This design was run with a modified .lib file in place of the original IHP SG13G2 PDK's. Gate delays, capacitances and power were changed (see the excerpt below), so these are not the results of the original IHP SG13G2. The PDK's .lef, .gds and wire RC files are unchanged.

==> config.mk <==
export PLATFORM = ihp-sg13g2
export DESIGN_NAME = divmod_seq_ctrl
export DESIGN_NICKNAME = d
export VERILOG_FILES = /design/src/rtl/divmod_seq_ctrl.sv
export SDC_FILE = /design/constraint.sdc
export NUM_CORES = 1
export LEC_CHECK = 0
export ABC_AREA = 1
export BUFFER_PORTS_ARGS = -buffer_cell sg13g2_buf_2
export CAP_MARGIN = 5
export CORE_MARGIN = 25
export CORE_UTILIZATION = 51
export DETAILED_ROUTE_END_ITERATION = 6
export HOLD_SLACK_MARGIN = 0.15
export LIB_FILES = /design/modified/sg13g2_stdcell_typ_1p20V_25C.lib
export PLACE_DENSITY = 0.77
export SLEW_MARGIN = 0
export SYNTH_ARGS = -nofsm -noshare
export SYNTH_HDL_FRONTEND = slang
export SYNTH_SLANG_ARGS = --single-unit
==> constraint.sdc <==
create_clock -name clk -period 0.8 [get_ports clk]
set_input_delay 0.08 -clock clk [delete_from_list [all_inputs] [get_ports clk]]
set_output_delay 0.08 -clock clk [all_outputs]
set_load 0.01 [all_outputs]
==> src/rtl/divmod_seq_ctrl.sv <==
// Restoring divide sequencer: one quotient bit per clock, fixed-point quotient plus remainder.
// Optional DIVMOD_EARLY_EXIT_EN ends iteration once the partial remainder and remaining dividend bits are zero.
//
//   state | meaning
//   IDLE  | waiting for an operand pair (in_ready high)
//   ITER  | shifting/subtracting, one quotient bit per clock (busy high)
//   DONE  | result presented, held until out_ready (out_valid high)
module divmod_seq_ctrl #(
  parameter int WIDTH = 4,
  parameter int FRAC  = 4
) (
  input  logic                  clk,
  input  logic                  rst_n,
  input  logic                  in_valid,
  output logic                  in_ready,
  input  logic [WIDTH-1:0]      op1,
  input  logic [WIDTH-1:0]      op2,
  output logic                  out_valid,
  input  logic                  out_ready,
  output logic [WIDTH+FRAC-1:0] quotient,
  output logic [WIDTH-1:0]      remainder,
  output logic                  div_zero,
  output logic                  busy
);

  localparam int N  = WIDTH + FRAC;
  localparam int CW = $clog2(N + 1);

  typedef enum logic [1:0] {IDLE, ITER, DONE} state_t;

  state_t         state;
  logic [N-1:0]   dvd;
  logic [N-1:0]   q_sr;
  logic [WIDTH-1:0] p;
  logic [WIDTH-1:0] dsr;
  logic [CW-1:0]  cnt;

  logic [WIDTH:0]   p_sh;
  logic [WIDTH-1:0] diff;
  logic             p_ge;
  logic [WIDTH-1:0] p_nx;
  logic [N-1:0]     q_nx;
  logic [N-1:0]     dvd_nx;
  logic             last_step;
  logic             exit_now;
  logic [N-1:0]     q_fin;

  // Partial remainder stays below the divisor, so the low WIDTH bits of the difference are exact.
  always_comb begin
    p_sh      = {p, dvd[N-1]};
    p_ge      = (p_sh >= {1'b0, dsr});
    diff      = p_sh[WIDTH-1:0] - dsr;
    p_nx      = p_ge ? diff : p_sh[WIDTH-1:0];
    q_nx      = {q_sr[N-2:0], p_ge};
    dvd_nx    = {dvd[N-2:0], 1'b0};
    last_step = (cnt == '0);
`ifdef DIVMOD_EARLY_EXIT_EN
    exit_now  = last_step || ((p_nx == '0) && (dvd_nx == '0));
    q_fin     = q_nx << cnt;
`else
    exit_now  = last_step;
    q_fin     = q_nx;
`endif
  end

  always_ff @(posedge clk or negedge rst_n) begin
    if (!rst_n) begin
      state     <= IDLE;
      in_ready  <= 1'b0;
      out_valid <= 1'b0;
      busy      <= 1'b0;
      quotient  <= '0;
      remainder <= '0;
      div_zero  <= 1'b0;
      dvd       <= '0;
      q_sr      <= '0;
      p         <= '0;
      dsr       <= '0;
      cnt       <= '0;
    end else begin
      case (state)
        IDLE: begin
          if (in_ready && in_valid) begin
            in_ready <= 1'b0;
            if (op2 == '0) begin
              quotient  <= '1;
              remainder <= '1;
              div_zero  <= 1'b1;
              out_valid <= 1'b1;
              state     <= DONE;
            end else begin
              dvd      <= {op1, {FRAC{1'b0}}};
              q_sr     <= '0;
              p        <= '0;
              dsr      <= op2;
              cnt      <= CW'(N - 1);
              div_zero <= 1'b0;
              busy     <= 1'b1;
              state    <= ITER;
            end
          end else begin
            in_ready <= 1'b1;
          end
        end
        ITER: begin
          p    <= p_nx;
          dvd  <= dvd_nx;
          q_sr <= q_nx;
          cnt  <= cnt - 1'b1;
          if (exit_now) begin
            quotient  <= q_fin;
            remainder <= p_nx;
            busy      <= 1'b0;
            out_valid <= 1'b1;
            state     <= DONE;
          end
        end
        DONE: begin
          if (out_ready) begin
            out_valid <= 1'b0;
            in_ready  <= 1'b1;
            state     <= IDLE;
          end
        end
        default: begin
          state     <= IDLE;
          in_ready  <= 1'b0;
          out_valid <= 1'b0;
          busy      <= 1'b0;
        end
      endcase
    end
  end

endmodule

==> ihp-sg13g2_excerpts/config.mk <==
# Excerpt of ihp-sg13g2/config.mk
# A value set with ?= is a default, which the design's own settings replace.
export DONT_USE_CELLS += \
sg13g2_lgcp_1 \
sg13g2_sighold \
sg13g2_slgcp_1 \
sg13g2_dfrbp_2
export IO_PLACER_V ?= Metal2
export IO_PLACER_H ?= Metal3
export CORE_MARGIN ?= 17.5
export PLACE_DENSITY ?= 0.65
export MIN_ROUTING_LAYER    ?= Metal2
export MAX_ROUTING_LAYER    ?= Metal5
==> ihp-sg13g2_excerpts/tech.lef <==
# Excerpt of ihp-sg13g2/lef/sg13g2_tech.lef
LAYER Metal2
  TYPE ROUTING ;
  DIRECTION VERTICAL ;
  PITCH 0.48 ;
  WIDTH 0.20 ;
END Metal2
LAYER Metal3
  TYPE ROUTING ;
  DIRECTION HORIZONTAL ;
  PITCH 0.42 ;
  WIDTH 0.20 ;
END Metal3
LAYER Metal4
  TYPE ROUTING ;
  DIRECTION VERTICAL ;
  PITCH 0.48 ;
  WIDTH 0.20 ;
END Metal4
LAYER Metal5
  TYPE ROUTING ;
  DIRECTION HORIZONTAL ;
  PITCH 0.42 ;
  WIDTH 0.20 ;
END Metal5
# Excerpt of ihp-sg13g2/lef/sg13g2_stdcell.lef
SITE CoreSite
  CLASS CORE ;
  SIZE 0.48 BY 3.78 ;
END CoreSite
==> ihp-sg13g2_excerpts/setRC.tcl <==
# Excerpt of ihp-sg13g2/setRC.tcl
# kohm/um and pF/um, for estimates until the routed wires are extracted.
set_layer_rc -layer Metal2 -resistance 2.53519E-03 -capacitance 1.69121E-04
set_layer_rc -layer Metal3 -resistance 1.54329E-03 -capacitance 1.82832E-04
set_layer_rc -layer Metal4 -resistance 6.31424E-04 -capacitance 1.66454E-04
set_layer_rc -layer Metal5 -resistance 6.84051E-04 -capacitance 8.57431E-05
set_wire_rc -signal -resistance 2.07259E-03 -capacitance 1.73072E-04
set_wire_rc -clock -resistance 2.48603E-03 -capacitance 1.44812E-04
==> ihp-sg13g2_excerpts/modified/cells.lib <==
/* modified .lib: these are not the original PDK's values */
/* Excerpt of the modified library that the flow read. It holds, for a selection of cell families,
   the type with the most total area after synthesis (run 1). Some cells of the worst setup path
   after synthesis (run 1) are included. Some of that path's arcs have their delay table, with only
   the index points near the path's slews and loads. Of an arc's conditions, only those that set its
   delay on the path are kept. The other tables are samples, cut to their first index points. Other
   cells, attributes and tables are omitted. */
/* /design/modified/sg13g2_stdcell_typ_1p20V_25C.lib (modified) */
library (sg13g2_stdcell_typ_1p20V_25C) {
  delay_model : table_lookup;
  capacitive_load_unit (1,pf);
  leakage_power_unit : "1pW";
  time_unit : "1ns";
  voltage_unit : "1V";
  nom_voltage : 1.2;
  power_lut_template (POWER_7x7ds1) {
    variable_1 : input_transition_time;
    variable_2 : total_output_net_capacitance;
  }
  lu_table_template (TIMING_DELAY_7x7ds1) {
    variable_1 : input_net_transition;
    variable_2 : total_output_net_capacitance;
  }
  power_lut_template (passive_POWER_7x1ds1) {
    variable_1 : input_transition_time;
  }
  cell (sg13g2_a21oi_1) {
    area : 9.072;
    cell_leakage_power : 122.49;
    pin (Y) {
      direction : "output";
      function : "!((A1*A2)+B1)";
    }
    pin (A1) {
      direction : "input";
      capacitance : 0.00283308;
    }
    pin (A2) {
      direction : "input";
      capacitance : 0.00286652;
    }
    pin (B1) {
      direction : "input";
      capacitance : 0.00270559;
    }
  }
  cell (sg13g2_a21oi_2) {
    area : 14.5152;
    pin (Y) {
      direction : "output";
      function : "!((A1*A2)+B1)";
      timing () {
        related_pin : "B1";
        timing_sense : negative_unate;
        timing_type : combinational;
        when : "(A1 * !A2)";
        cell_rise (TIMING_DELAY_7x7ds1) {
          index_1 ("0.0186, 0.0966");
          index_2 ("0.001, 0.0468");
          values ( \
            "0.0442191, 0.194918", \
            "0.0726597, 0.233677" \
          );
        }
      }
    }
    pin (A1) {
      direction : "input";
      capacitance : 0.00546426;
    }
    pin (A2) {
      direction : "input";
      capacitance : 0.00571546;
    }
    pin (B1) {
      direction : "input";
      capacitance : 0.0053017;
    }
  }
  cell (sg13g2_and3_1) {
    area : 12.7008;
    cell_leakage_power : 241.992;
    pin (X) {
      direction : "output";
      function : "(A*B*C)";
      timing () {
        related_pin : "A";
        timing_sense : positive_unate;
        timing_type : combinational;
        cell_rise (TIMING_DELAY_7x7ds1) {
          index_1 ("0.0186, 0.0966, 0.174");
          index_2 ("0.001, 0.0234");
          values ( \
            "0.0791124, 0.145647", \
            "0.107096, 0.17408", \
            "0.127467, 0.195802" \
          );
        }
      }
    }
    pin (A) {
      direction : "input";
      capacitance : 0.00243429;
    }
    pin (B) {
      direction : "input";
      capacitance : 0.00241383;
    }
    pin (C) {
      direction : "input";
      capacitance : 0.00242158;
    }
  }
  cell (sg13g2_buf_8) {
    area : 23.5872;
    cell_leakage_power : 1212.21;
    pin (X) {
      direction : "output";
      function : "A";
      timing () {
        related_pin : "A";
        timing_sense : positive_unate;
        timing_type : combinational;
        cell_rise (TIMING_DELAY_7x7ds1) {
          index_1 ("0.0186, 0.0966, 0.174");
          index_2 ("0.001, 0.1872, 0.312");
          values ( \
            "0.0458137, 0.105543, 0.141514", \
            "0.0768164, 0.13751, 0.173359", \
            "0.0969863, 0.15929, 0.195062" \
          );
        }
      }
    }
    pin (A) {
      direction : "input";
      capacitance : 0.00719526;
    }
  }
  cell (sg13g2_dfrbpq_1) {
    area : 48.9888;
    cell_leakage_power : 495.201;
    pin (Q) {
      direction : "output";
      function : "IQ";
      timing () {
        related_pin : "CLK";
        timing_sense : non_unate;
        timing_type : rising_edge;
        cell_rise (TIMING_DELAY_7x7ds1) {
          index_1 ("0.0186, 0.0966, 0.174");
          index_2 ("0.001, 0.0234, 0.039");
          values ( \
            "0.161001, 0.228203, 0.272818", \
            "0.199699, 0.267493, 0.312228", \
            "0.226139, 0.293807, 0.338531" \
          );
        }
      }
    }
    pin (CLK) {
      direction : "input";
      capacitance : 0.00238192;
      internal_power () {
        rise_power (passive_POWER_7x1ds1) {
          index_1 ("0.0186, 0.0966, 0.174");
          values ( \
            "0.0145818, 0.0140719, 0.0141067" \
          );
        }
      }
    }
    pin (D) {
      direction : "input";
      capacitance : 0.00122087;
    }
    pin (RESET_B) {
      direction : "input";
      capacitance : 0.00437453;
    }
    ff (IQ,IQN) {
      clear : "RESET_B'";
      clocked_on : "CLK";
      next_state : "D";
    }
  }
  cell (sg13g2_inv_1) {
    area : 5.4432;
    cell_leakage_power : 59.853;
    pin (Y) {
      direction : "output";
      function : "!(A)";
      internal_power () {
        related_pin : "A";
        rise_power (POWER_7x7ds1) {
          index_1 ("0.0186, 0.0966");
          index_2 ("0.001, 0.0234");
          values ( \
            "0.00229274, 0.00294832", \
            "0.00229206, 0.00258338" \
          );
        }
      }
    }
    pin (A) {
      direction : "input";
      capacitance : 0.00252336;
    }
  }
  cell (sg13g2_inv_4) {
    area : 10.8864;
    pin (Y) {
      direction : "output";
      function : "!(A)";
      timing () {
        related_pin : "A";
        timing_sense : negative_unate;
        timing_type : combinational;
        cell_fall (TIMING_DELAY_7x7ds1) {
          index_1 ("0.0186, 0.0966, 0.174");
          index_2 ("0.001, 0.0936");
          values ( \
            "0.0112226, 0.0497589", \
            "0.0220664, 0.0811971", \
            "0.0275544, 0.104623" \
          );
        }
      }
    }
    pin (A) {
      direction : "input";
      capacitance : 0.00987457;
    }
  }
  cell (sg13g2_nand2_1) {
    area : 7.2576;
    cell_leakage_power : 132.43;
    pin (Y) {
      direction : "output";
      function : "!(A*B)";
    }
    pin (A) {
      direction : "input";
      capacitance : 0.00294365;
    }
    pin (B) {
      direction : "input";
      capacitance : 0.00303768;
    }
  }
  cell (sg13g2_nand2_2) {
    area : 10.8864;
    pin (Y) {
      direction : "output";
      function : "!(A*B)";
      timing () {
        related_pin : "A";
        timing_sense : negative_unate;
        timing_type : combinational;
        cell_fall (TIMING_DELAY_7x7ds1) {
          index_1 ("0.0186, 0.0966, 0.174");
          index_2 ("0.001, 0.0468");
          values ( \
            "0.0222072, 0.10279", \
            "0.0389314, 0.135908", \
            "0.0483675, 0.164674" \
          );
        }
      }
    }
    pin (A) {
      direction : "input";
      capacitance : 0.00570345;
    }
    pin (B) {
      direction : "input";
      capacitance : 0.00582739;
    }
  }
  cell (sg13g2_nor2_1) {
    area : 7.2576;
    cell_leakage_power : 136.824;
    pin (Y) {
      direction : "output";
      function : "!(A+B)";
      internal_power () {
        related_pin : "B";
        rise_power (POWER_7x7ds1) {
          index_1 ("0.0186, 0.0966");
          index_2 ("0.001, 0.0234, 0.039");
          values ( \
            "0.00251203, 0.00298187, 0.00298469", \
            "0.00241821, 0.00269703, 0.00273697" \
          );
        }
      }
    }
    pin (A) {
      direction : "input";
      capacitance : 0.00252376;
    }
    pin (B) {
      direction : "input";
      capacitance : 0.00242282;
    }
  }
  cell (sg13g2_nor2_2) {
    area : 10.8864;
    pin (Y) {
      direction : "output";
      function : "!(A+B)";
      timing () {
        related_pin : "B";
        timing_sense : negative_unate;
        timing_type : combinational;
        cell_fall (TIMING_DELAY_7x7ds1) {
          index_1 ("0.0186, 0.0966");
          index_2 ("0.001, 0.0234, 0.039");
          values ( \
            "0.0130397, 0.0314229, 0.0429362", \
            "0.025498, 0.0574529, 0.0722304" \
          );
        }
      }
    }
    pin (A) {
      direction : "input";
      capacitance : 0.00481676;
    }
    pin (B) {
      direction : "input";
      capacitance : 0.00465159;
    }
  }
  cell (sg13g2_o21ai_1) {
    area : 9.072;
    cell_leakage_power : 207.69;
    pin (Y) {
      direction : "output";
      function : "!((A1+A2)*B1)";
      timing () {
        related_pin : "A1";
        timing_sense : negative_unate;
        timing_type : combinational;
        cell_rise (TIMING_DELAY_7x7ds1) {
          index_1 ("0.0186, 0.0966");
          index_2 ("0.001, 0.0234");
          values ( \
            "0.0648363, 0.216918", \
            "0.0924879, 0.248351" \
          );
        }
      }
    }
    pin (A1) {
      direction : "input";
      capacitance : 0.00313554;
    }
    pin (A2) {
      direction : "input";
      capacitance : 0.00310676;
    }
    pin (B1) {
      direction : "input";
      capacitance : 0.00298496;
    }
  }
  cell (sg13g2_or3_1) {
    area : 12.7008;
    cell_leakage_power : 227.996;
    pin (X) {
      direction : "output";
      function : "(A+B+C)";
      timing () {
        related_pin : "A";
        timing_sense : positive_unate;
        timing_type : combinational;
        cell_rise (TIMING_DELAY_7x7ds1) {
          index_1 ("0.0186, 0.0966, 0.174");
          index_2 ("0.001, 0.0234, 0.039");
          values ( \
            "0.0419617, 0.0859281, 0.11434", \
            "0.0685373, 0.11276, 0.141146", \
            "0.0866053, 0.131538, 0.159899" \
          );
        }
      }
    }
    pin (A) {
      direction : "input";
      capacitance : 0.002698;
    }
    pin (B) {
      direction : "input";
      capacitance : 0.00262874;
    }
    pin (C) {
      direction : "input";
      capacitance : 0.0024992;
    }
  }
  cell (sg13g2_xor2_1) {
    area : 14.5152;
    cell_leakage_power : 388.116;
    pin (X) {
      direction : "output";
      function : "(A^B)";
      timing () {
        related_pin : "A";
        timing_sense : non_unate;
        timing_type : combinational;
        cell_rise (TIMING_DELAY_7x7ds1) {
          index_1 ("0.0186, 0.0966, 0.174");
          index_2 ("0.001, 0.0234, 0.039");
          values ( \
            "0.046981, 0.152534, 0.224826", \
            "0.0698717, 0.179014, 0.251542", \
            "0.08388, 0.201304, 0.274439" \
          );
        }
      }
    }
    pin (A) {
      direction : "input";
      capacitance : 0.00597508;
    }
    pin (B) {
      direction : "input";
      capacitance : 0.00534103;
    }
  }
}
(results with the modified .lib)
======== Cells and area after synthesis (run 1), for the excerpt's cell types ========
cells by type
  library cell                   count  area (um^2)
  dfrbpq_1                       41     2008.5
  nor2_1                         41     297.6
  inv_1                          45     244.9
  a21oi_1                        17     154.2
  o21ai_1                        11     99.8
  nand2_1                        12     87.1
  nor2_2                         8      87.1
  a21oi_2                        5      72.6
  buf_8                          2      47.2
  xor2_1                         3      43.5
  or3_1                          3      38.1
  inv_4                          2      21.8
  and3_1                         1      12.7
  nand2_2                        1      10.9
  types not in the excerpt (12)  35     366.3
  all cells                      227    3592.3

======== Worst setup path after synthesis (run 1), arc by arc ========
OpenSTA, ideal clock, no wires.
start of the path
  path type ............................... reg2reg
  clock arrival at the launching flip-flop .. 0.0000 ns
arcs
  library cell  timing arc  transitions   input slew (ns)  fanout  output load (pF)  cell delay (ns)  arrival at the output (ns)
  dfrbpq_1      CLK -> Q    rise -> rise  0.0000           3       0.0232            0.2183           0.2183
  inv_4         A -> Y      rise -> fall  0.1056           2       0.0061            0.0261           0.2444
  o21ai_1       A1 -> Y     fall -> rise  0.0174           3       0.0086            0.1161           0.3605
  inv_1         A -> Y      rise -> fall  0.1167           1       0.0048            0.0391           0.3996
  nor3_2        B -> Y      fall -> rise  0.0270           1       0.0058            0.0586           0.4582
  nand2_2       A -> Y      rise -> fall  0.0487           2       0.0074            0.0407           0.4990
  nor2_2        B -> Y      fall -> rise  0.0317           5       0.0172            0.0565           0.5555
  buf_8         A -> X      rise -> rise  0.0596           10      0.0343            0.0729           0.6284
  nor2_2        B -> Y      rise -> fall  0.0264           1       0.0052            0.0180           0.6463
  a21oi_2       B1 -> Y     fall -> rise  0.0195           1       0.0012            0.0452           0.6916
at the end point
  arrival ................................. 0.6916 ns
  data required time ...................... 0.6760 ns
  path slack .............................. -0.0156 ns

(results with the modified .lib)
==> flow_summary_export.csv, run 1 <==
group,metric,value,unit
detailed_routing,dr_wl_metal3,2.47,mm
floorplanning,core,6590,um2
finish,nNetsFinal,338,
worst_setup_path,slowest_delay,0.20,ns
sta,finalCriticalPeriod,0.859,ns
worst_setup_path,cpMostUsedCell,"inv_1",
clocking,cts_tree,"built",
sta,final.setup.tns,-0.804,ns
clocking,clkTransAtPathRegs,0.03,ns
place,dp_hpwl,4.63,mm
finish,final_common_cell,"inv_1",
sta,rsz0062_at_grt,"yes",
sta,drv_slew,0,
detailed_routing,drt_iter0_markers,76,
logic_synthesis,synth_compound_area_share,10.9,%
pwr,vdd_drop_max,25.4,mV
detailed_routing,drtAntennaViolNets,0,
finish,ff_latch_area,2020,um2
place,dp_cells,293,
status,violations,"negative setup slack",
place,placed_area,4100,um2
detailed_routing,wl_per_cell,19.9,um
status,status,"finished, violations left",
detailed_routing,vias_per_cell,4.94,
pwr,power,10.5,mW
worst_setup_path,criticalPathCategory,"flop to flop",
floorplanning,die_x,134,um
detailed_routing,route.metal4.wl,69,um
hold_path,hp-class,"flop to flop",
global_routing,grt_max_degree,9,
floorplanning,ios,28,
detailed_routing,routed-via-count,1636,
logic_synthesis,synth-xor-area-share,2.02,%
floorplanning,tapCellCount,0,
detailed_routing,drt-metal2-wl,4.05,mm
logic_synthesis,avgSynthCellArea,15.8,um2
clocking,cts_made_buffers,9,
finish,layout-drive-gt1-share,37.8,%
floorplanning,start_util,54.5,%
finish,antennaDiodeCount,0,
sta,whs,0.267,ns
detailed_routing,drc,0,
clocking,clockBufferDepth,2,
worst_setup_path,cp-end-kind,"flop",
worst_setup_path,path_delay_family,"simple AND/OR/NAND/NOR gates",
sta,drv_fanout,0,
logic_synthesis,synthMuxAreaShare,0,%
job,drv_cap,0,
sta,max_slew_margin,94.3,%
logic_synthesis,syn_area,3590,um2
finish,stdcell_area,4830,um2
worst_setup_path,worst_ep_arrival_time,0.92,ns
clocking,ctsRootBufferMaster,"buf_4",
worst_setup_path,crit_chain,"inv_4 > o21ai_1 > nand2_1 > nor2_2 > buf_2 > buf_8 > nor2_1 > inv_1 > nor2b_1 > inv_1",
clocking,cts_sinks,41,
worst_setup_path,cpMaxStageDelayCell,"dfrbpq_2",
clocking,clock_latency,0.18,ns
logic_synthesis,synthDistinctLibCells,26,
global_routing,antenna_found_initial,0,
finish,layout_common_cells,"inv_1 (50), buf_2 (38), dfrbpq_1 (36), buf_1 (36), nor2_2 (29)",
floorplanning,placementRows,21,
floorplanning,die_area,17900,um2
logic_synthesis,ys_ff_latch,41,
logic_synthesis,synthSimpleGateAreaFrac,21.7,%
detailed_routing,drt_wl_total,6.59,mm
worst_setup_path,cp.required,0.86,ns
logic_synthesis,syn_nets,239,
sta,hold_viol,0,
sta,setup_viol_count_final,31,
pwr,cellPowerDensity,2180,nW/um2
pwr,p_leak,222,nW
sta,max_freq,1160,MHz
place,pre_cts_ws,-0.0714,ns
global_routing,grt_pass1_wl,9.96,mm
sta,worst_pin_slew,0.142,ns
sta,final.setup.worst_slack,-0.0594,ns
logic_synthesis,synth-main-ff-cell,"dfrbpq_1",
finish,multi_input_area,1420,um2
logic_synthesis,yosysWarningCount,1,
sta,fin_crit_sh,107,%
floorplanning,die_h,134,um
place,io_buffer_count,27,
worst_setup_path,crit_fanout,6,
detailed_routing,firstDrtPassIters,4,
global_routing,grt_pass1_vias,1642,
worst_setup_path,critPathLaunchType,"flop",
logic_synthesis,synth_comb_area_leader,"simple AND/OR/NAND/NOR gates",
sta,skew,0.00502,ns
finish,finalNonFillerCells,331,
finish,area_growth,34.5,%
place,gp_congestion,0.478,
worst_setup_path,worst-path-buf-inv,5,
global_routing,grt_util_all_layers,5.06,%
finish,final_util,73.3,%
logic_synthesis,seq_area_frac_synth,55.9,%
finish,fillers,287,
global_routing,grt_overflow_total,0,
clocking,cts_htree_levels,3,
logic_synthesis,synthCells,227,
logic make-up after synthesis:
group                  after synthesis
AND/OR/NAND/NOR                     90
buffers and inverters               52
flip-flops                          41
AO/OA/AOI/OAI                       39
XOR/XNOR                             5
power breakdown:
group | switching, mW | internal [mW]
registers | 0.277 | 5.00
clock network | 0.420 | 0.593
logic | 1.81 | 2.42
sequential cells by signal, summed over array words and instances, names as in the netlist:
signal and count:
div_zero 1, cnt 4, out_valid 1, quotient 8, p 4, busy 1, dsr 4, state 2
remainder 4, in_ready 1, q_sr 7, dvd 4
final timing paths:
| kind | from | endpoint | slack [ns] | cells after the start |
|---|---|---|---|---|
| max | in_ready | p[0] | -0.06 | 10 |
| min in group asynchronous | rst_n | q_sr[6] | 0.40 | 2 |
| min | remainder[1] | remainder[1] | 0.27 | 2 |
| max in group asynchronous | rst_n | cnt[0] | 0.12 | 4 |
| min reg2reg | remainder[1] | remainder[1] | 0.27 | 2 |
| max reg2reg | in_ready | p[0] | -0.06 | 10 |
cell usage after synthesis (3+ instances only):
library cell	instances	area, um2
inv_1	45	245
nor2_1	41	298
or3_1	3	38.1
nor2b_1	7	63.5
o21ai_1	11	99.8
a21oi_1	17	154
dfrbpq_1	41	2010
a22oi_1	6	65.1
a21oi_2	5	72.6
nand2_1	12	87.1
nor3_1	6	54.4
nor2_2	8	87.1
nor2b_2	3	38.1
xor2_1	3	43.5
cell type report:
cell class	instances	area share (%)
inverters	48	5.74
multi-input cells	134	29.4
flip-flops and latches	41	41.7
clock buffers	9	2.70
clock inverters	7	0.788
repair buffers	92	19.7
repair_timing:
action                     CTS  global route
pin swaps                    5            17
gates resized for setup     19            46
setup endpoints to repair   29            39
hold endpoints to repair    14             0
hold buffers                11             0
cloned                       0             0
setup buffers                5             6
routing by layer:
layer / part of all wire (%) / vias up / track usage [%]
Metal1: - / 943 / -
Metal2: 61 / 675 / 13.6
Metal3: 38 / 18 / 7.30
Metal4: 1.0 / 0 / 0.0776
Metal5: 0 / - / 0
worst register-to-register path, delay by kind of cell, from the launching register on:
family                 cells  stage delay, ns
AND/OR/NAND/NOR            4            0.22
flip-flops                 1            0.20
buffers and inverters      5            0.20
AO/OA/AOI/OAI              1            0.13
(Power assumes the default switching activity.)
==> run 2, diff against run 1 <==
CORE_MARGIN = 18   (was 25)
PLACE_DENSITY = unset   (was 0.77)
PLACE_DENSITY_LB_ADDON = 0.1   (was unset)
(results with the modified .lib)
==> run 2 against run 1 <==
Effect of this change:
- the flow still finishes with violations (negative setup slack)
- combinational power is 7.3% higher
- via count is 6.7% higher
- critical path type unchanged
- register-to-register slack worse by 0.04 ns
==> flow_summary_export.csv, run 2 (synthesis results as in run 1) <==
group,metric,value,unit
finish,area_growth,39.1,%
clocking,ctsRootBufferMaster,"buf_4",
clocking,clock_latency,0.17,ns
place,dp_cells,300,
worst_setup_path,crit_fanout,8,
worst_setup_path,slowest_delay,0.20,ns
finish,layout-drive-gt1-share,32.8,%
sta,final.setup.worst_slack,-0.0954,ns
sta,finalCriticalPeriod,0.895,ns
sta,max_freq,1120,MHz
worst_setup_path,crit_chain,"inv_4 > o21ai_1 > buf_2 > buf_2 > o21ai_1 > nor2_2 > buf_8 > nor2_2 > a21oi_2",
pwr,p_sw_share,23.1,%
place,io_buffer_count,27,
detailed_routing,routed-via-count,1745,
finish,regMostFlops,"quotient",
finish,antennaDiodeCount,0,
clocking,clkTransAtPathRegs,0.03,ns
finish,reg_top3,"quotient: 8 flops, q_sr: 7 flops",
pwr,combPwrFrac,42.0,%
worst_setup_path,critPathLaunchType,"flop",
finish,final_util,75.4,%
floorplanning,ios,28,
finish,layout_common_cells,"inv_1 (52), buf_1 (51), dfrbpq_1 (40)",
finish,nNetsFinal,358,
floorplanning,tapCellCount,0,
pwr,seqPwrFrac,48.5,%
sta,hold_viol,0,
floorplanning,core,6630,um2
detailed_routing,wl_per_cell,18.7,um
sta,max_slew_margin,93.1,%
worst_setup_path,criticalPathCategory,"flop to flop",
finish,largest_reg_flops,8,
place,dp_hpwl,4.41,mm
worst_setup_path,endpoint,"dsr[2]",
clocking,cts_made_buffers,9,
place,gp_congestion,0.467,
detailed_routing,drt-metal2-wl,3.81,mm
floorplanning,die_h,120,um
detailed_routing,route.metal4.wl,127,um
status,violations,"negative setup slack",
detailed_routing,firstDrtPassIters,4,
clocking,cts_tree,"built",
floorplanning,placementRows,21,
global_routing,grt_pass1_vias,1809,
hold_path,hp-class,"input pin to flop",
detailed_routing,dr_wl_metal3,2.62,mm
worst_setup_path,r2r_setup_slack,-0.1,ns
worst_setup_path,crit_start,"in_ready",
worst_setup_path,reg2reg_to,"dsr[2]",
pwr,vdd_drop_max,15.5,mV
global_routing,antenna_found_initial,0,
clocking,clockBufferDepth,2,
sta,drv_slew,0,
detailed_routing,drc,0,
floorplanning,die_area,14400,um2
detailed_routing,drtAntennaViolNets,0,
detailed_routing,drt_wl_total,6.56,mm
sta,skew,0.00351,ns
finish,finalNonFillerCells,351,
pwr,p_sw,2.49,mW
global_routing,grt_pass1_wl,10.6,mm
worst_setup_path,cp.required,0.85,ns
sta,drv_fanout,0,
finish,final_common_cell,"inv_1",
pwr,p_leak,212,nW
sta,worst_pin_slew,0.173,ns
pwr,cellPowerDensity,2160,nW/um2
clocking,cts_sinks,41,
clocking,cts_htree_levels,3,
worst_setup_path,reg2reg_depth,9,
worst_setup_path,cpMaxStageDelayCell,"dfrbpq_2",
pwr,power.internal,8.31,mW
floorplanning,die_x,120,um
global_routing,grt_max_degree,9,
global_routing,grt_overflow_total,0,
detailed_routing,vias_per_cell,4.97,
worst_setup_path,cp-end-kind,"flop",
floorplanning,start_util,54.2,%
detailed_routing,drt_iter0_markers,100,
status,status,"finished, violations left",
sta,rsz0062_at_grt,"yes",
sta,setup_viol_count_final,40,
global_routing,grt_util_all_layers,6.70,%
place,pre_cts_ws,-0.101,ns
sta,fin_crit_sh,112,%
worst_setup_path,r2r-start,"in_ready",
job,drv_cap,0,
worst_setup_path,worst_ep_arrival_time,0.94,ns
pwr,clock_power_share,9.5,%
-- run 2: what timing repair did --
item,4_1_cts,5_1_grt
gates cloned,0,0
pin swaps,11,7
hold endpoints to repair,12,0
endpoints found under the setup margin,35,41
gates resized for setup,29,32
setup buffers,15,15
hold buffers,11,0
-- run 2: power by group through the flow --
stage	Sequential, mW	Combinational [mW]	Clock [mW]
floorplan	5.27	2.08	0
global placement	5.26	3.11	0
detailed placement	5.26	3.18	0
CTS	5.25	3.87	1.05
global route	5.31	4.94	1.14
finish	5.24	4.54	1.02
-- run 2: critical path, delay by kind of cell, from the launching register on --
kind	cells	cell delay, ns
simple gates	2	0.09
compound gates	3	0.23
flops	1	0.20
buf+inv	4	0.25
-- run 2: layout make-up --
class                      count  area (um2)
sequential                    41        2010
multi-input combinational    134        1380
fill                         284        1630
inverter                      48         274
timing repair buffer         112        1160
clock buffer                   9         131
clock inverter                 7        38.1
-- run 2: how the worst min path moves through the flow --
stage,from,endpoint,slack [ns],depth (start not counted)
6_report,op2[1],div_zero,0.26,7
3_3_place_gp,op2[1],dsr[1],0.23,3
5_1_grt,remainder[0],remainder[0],0.28,2
4_1_cts,op2[1],quotient[1],0.25,8
3_5_place_dp,op2[1],dsr[1],0.23,3
2_1_floorplan,op2[0],dsr[0],0.17,2
-- run 2: routing by layer --
metal | global-route usage, % | part of all wire (%)
Metal5 | 0 | 0
Metal2 | 18.0 | 58
Metal3 | 9.84 | 40
Metal4 | 0 | 1.9
-- run 2: stage by stage --
stage / total power, mW / TNS, ns / instance area [um2] / hold WS (ns)
global route: 11.4 / -4.59 / 5000 / 0.283
floorplan: 7.35 / 0 / 3590 / 0.171
CTS: 10.2 / -1.50 / 4760 / 0.247
finish: 10.8 / -2.03 / 5000 / 0.262
detailed placement: 8.44 / -1.26 / 4150 / 0.233
global placement: 8.37 / -0.571 / 4150 / 0.230
==> run 3, diff against run 2 <==
CORE_UTILIZATION = 61   (was 51)
clock period = 1.1 ns   (was 0.8 ns; I/O delays follow)
(results with the modified .lib)
==> run 3 against run 2 <==
Effect of this change:
- the flow now finishes without violations
- final cell count shrank 18%
- clock skew down 0.00094 ns
- power fell by 40%
- critical endpoint is now quotient[1]
==> flow_summary_export.csv, run 3 (synthesis results as in run 1) <==
group,metric,value,unit
floorplanning,start_util,62.3,%
detailed_routing,drt_wl_total,5.37,mm
worst_setup_path,cp-end-kind,"flop",
sta,hold_viol,0,
hold_path,hold_start,"op1[1]",
finish,layout_common_cells,"inv_1 (52), nor2_1 (41), dfrbpq_1 (41)",
pwr,combPwrFrac,29.8,%
sta,rsz0062_at_grt,"no",
clocking,ctsRootBufferMaster,"buf_4",
finish,largest_reg_flops,8,
clocking,cts_sinks,41,
status,status,"finished clean",
clocking,cts_tree,"built",
finish,regMostFlops,"quotient",
finish,final_common_cell,"inv_1",
global_routing,grt_max_degree,9,
job,drv_cap,0,
pwr,p_sw_share,22.9,%
global_routing,grt_pass1_vias,1583,
detailed_routing,drt_iter0_markers,81,
detailed_routing,drc,0,
worst_setup_path,reg2reg_to,"quotient[1]",
floorplanning,ios,28,
worst_setup_path,crit_fanout,8,
sta,setup_viol_count_final,0,
clocking,post_cts_resized,0,
detailed_routing,drtAntennaViolNets,0,
sta,max_freq,1010,MHz
clocking,cts_made_buffers,9,
clocking,clock_latency,0.17,ns
floorplanning,die_h,113,um
pwr,cellPowerDensity,1550,nW/um2
hold_path,hp-class,"input pin to flop",
clocking,cts_htree_levels,3,
worst_setup_path,critPathLaunchType,"input pin",
finish,stdcell_area,4180,um2
place,placed_area,3880,um2
global_routing,grt_pass1_wl,9.04,mm
sta,max_slew_margin,94.0,%
worst_setup_path,r2r-start,"in_ready",
global_routing,grt_overflow_total,0,
floorplanning,die_area,12700,um2
finish,reg_top3,"quotient: 8 flops, q_sr: 7 flops",
pwr,p_leak,180,nW
global_routing,antenna_found_initial,0,
place,io_buffer_count,27,
sta,worst_pin_slew,0.151,ns
detailed_routing,firstDrtPassIters,4,
pwr,vdd_drop_max,13.6,mV
worst_setup_path,worst_ep_arrival_time,1.04,ns
hold_path,min_path_cells,3,
detailed_routing,wl_per_cell,18.6,um
worst_setup_path,cp.required,1.15,ns
sta,skew,0.00257,ns
sta,fin_crit_sh,90.3,%
place,dp_hpwl,4.14,mm
clocking,post_cts.repair.setup_buffers,0,
finish,layout-drive-gt1-share,20.8,%
pwr,seqPwrFrac,58.8,%
worst_setup_path,reg2reg_depth,9,
place,pre_cts_ws,0.167,ns
place,gp_congestion,0.468,
floorplanning,die_x,113,um
sta,drv_slew,0,
worst_setup_path,r2r_setup_slack,0.15,ns
clocking,clkTransAtPathRegs,0.03,ns
place,dp_cells,265,
sta,final.setup.tns,0,ns
pwr,p_sw,1.49,mW
floorplanning,core,5770,um2
sta,final.setup.worst_slack,0.106,ns
sta,finalCriticalPeriod,0.994,ns
floorplanning,placementRows,20,
finish,nNetsFinal,296,
detailed_routing,vias_per_cell,5.15,
finish,area_growth,16.5,%
finish,antennaDiodeCount,0,
clocking,clockBufferDepth,2,
detailed_routing,routed-via-count,1487,
floorplanning,tapCellCount,0,
clocking,holdBufCountCts,8,
worst_setup_path,criticalPathCategory,"input pin to flop",
hold_path,hold_end,"dvd[5]",
pwr,power.internal,5.01,mW
finish,finalNonFillerCells,289,
sta,drv_fanout,0,
global_routing,grt_util_all_layers,6.66,%
pwr,clock_power_share,11.4,%
-- run 3: area by class of cell --
class | instances | area, um2
clock buffer | 9 | 131
clock inverter | 7 | 38.1
inverter | 48 | 274
multi-input combinational | 134 | 1240
timing repair buffer | 50 | 488
sequential | 41 | 2010
fill | 266 | 1590
-- run 3: worst max-delay path, cell delays in order --
cell,delay [ns]
dlygate4sd3_1,0.28
buf_2,0.06
inv_1,0.02
o21ai_1,0.12
inv_1,0.04
nor3_2,0.06
nand2_2,0.04
nor2_2,0.10
buf_2,0.13
nor2_2,0.03
a21oi_2,0.05
-- run 3: layer usage --
layer / track usage [%] / vias to the layer above / wire length, um
Metal1: - / 854 / -
Metal5: 0 / - / 0
Metal2: 16.8 / 606 / 2840
Metal3: 10.5 / 27 / 2380
Metal4: 0.115 / 0 / 159
-- run 3: how the worst max path moves through the flow --
stage	startpoint	end	slack, ns	depth (start not counted)
6_report	in_valid	quotient[1]	0.11	11
5_1_grt	in_valid	dsr[1]	0.02	9
4_1_cts	in_valid	quotient[4]	0.11	11
3_5_place_dp	in_ready	quotient[4]	0.17	9
3_3_place_gp	cnt[0]	quotient[4]	0.17	9
2_1_floorplan	in_ready	quotient[1]	0.28	9
-- run 3: power groups by stage --
stage	clock (mW)	combinational, mW	sequential, mW
detailed placement	0	1.92	3.85
CTS	0.762	1.95	3.82
global placement	0	1.88	3.83
floorplan	0	1.51	3.83
finish	0.742	1.93	3.82
global route	0.835	2.19	3.87
-- run 3: through the flow --
step	power, mW	hold slack [ns]	utilization (%)
CTS	6.53	0.158	72.5
global placement	5.72	0.260	67.3
finish	6.49	0.165	72.5
detailed placement	5.77	0.260	67.3
global route	6.89	0.160	72.5
floorplan	5.34	0.201	-
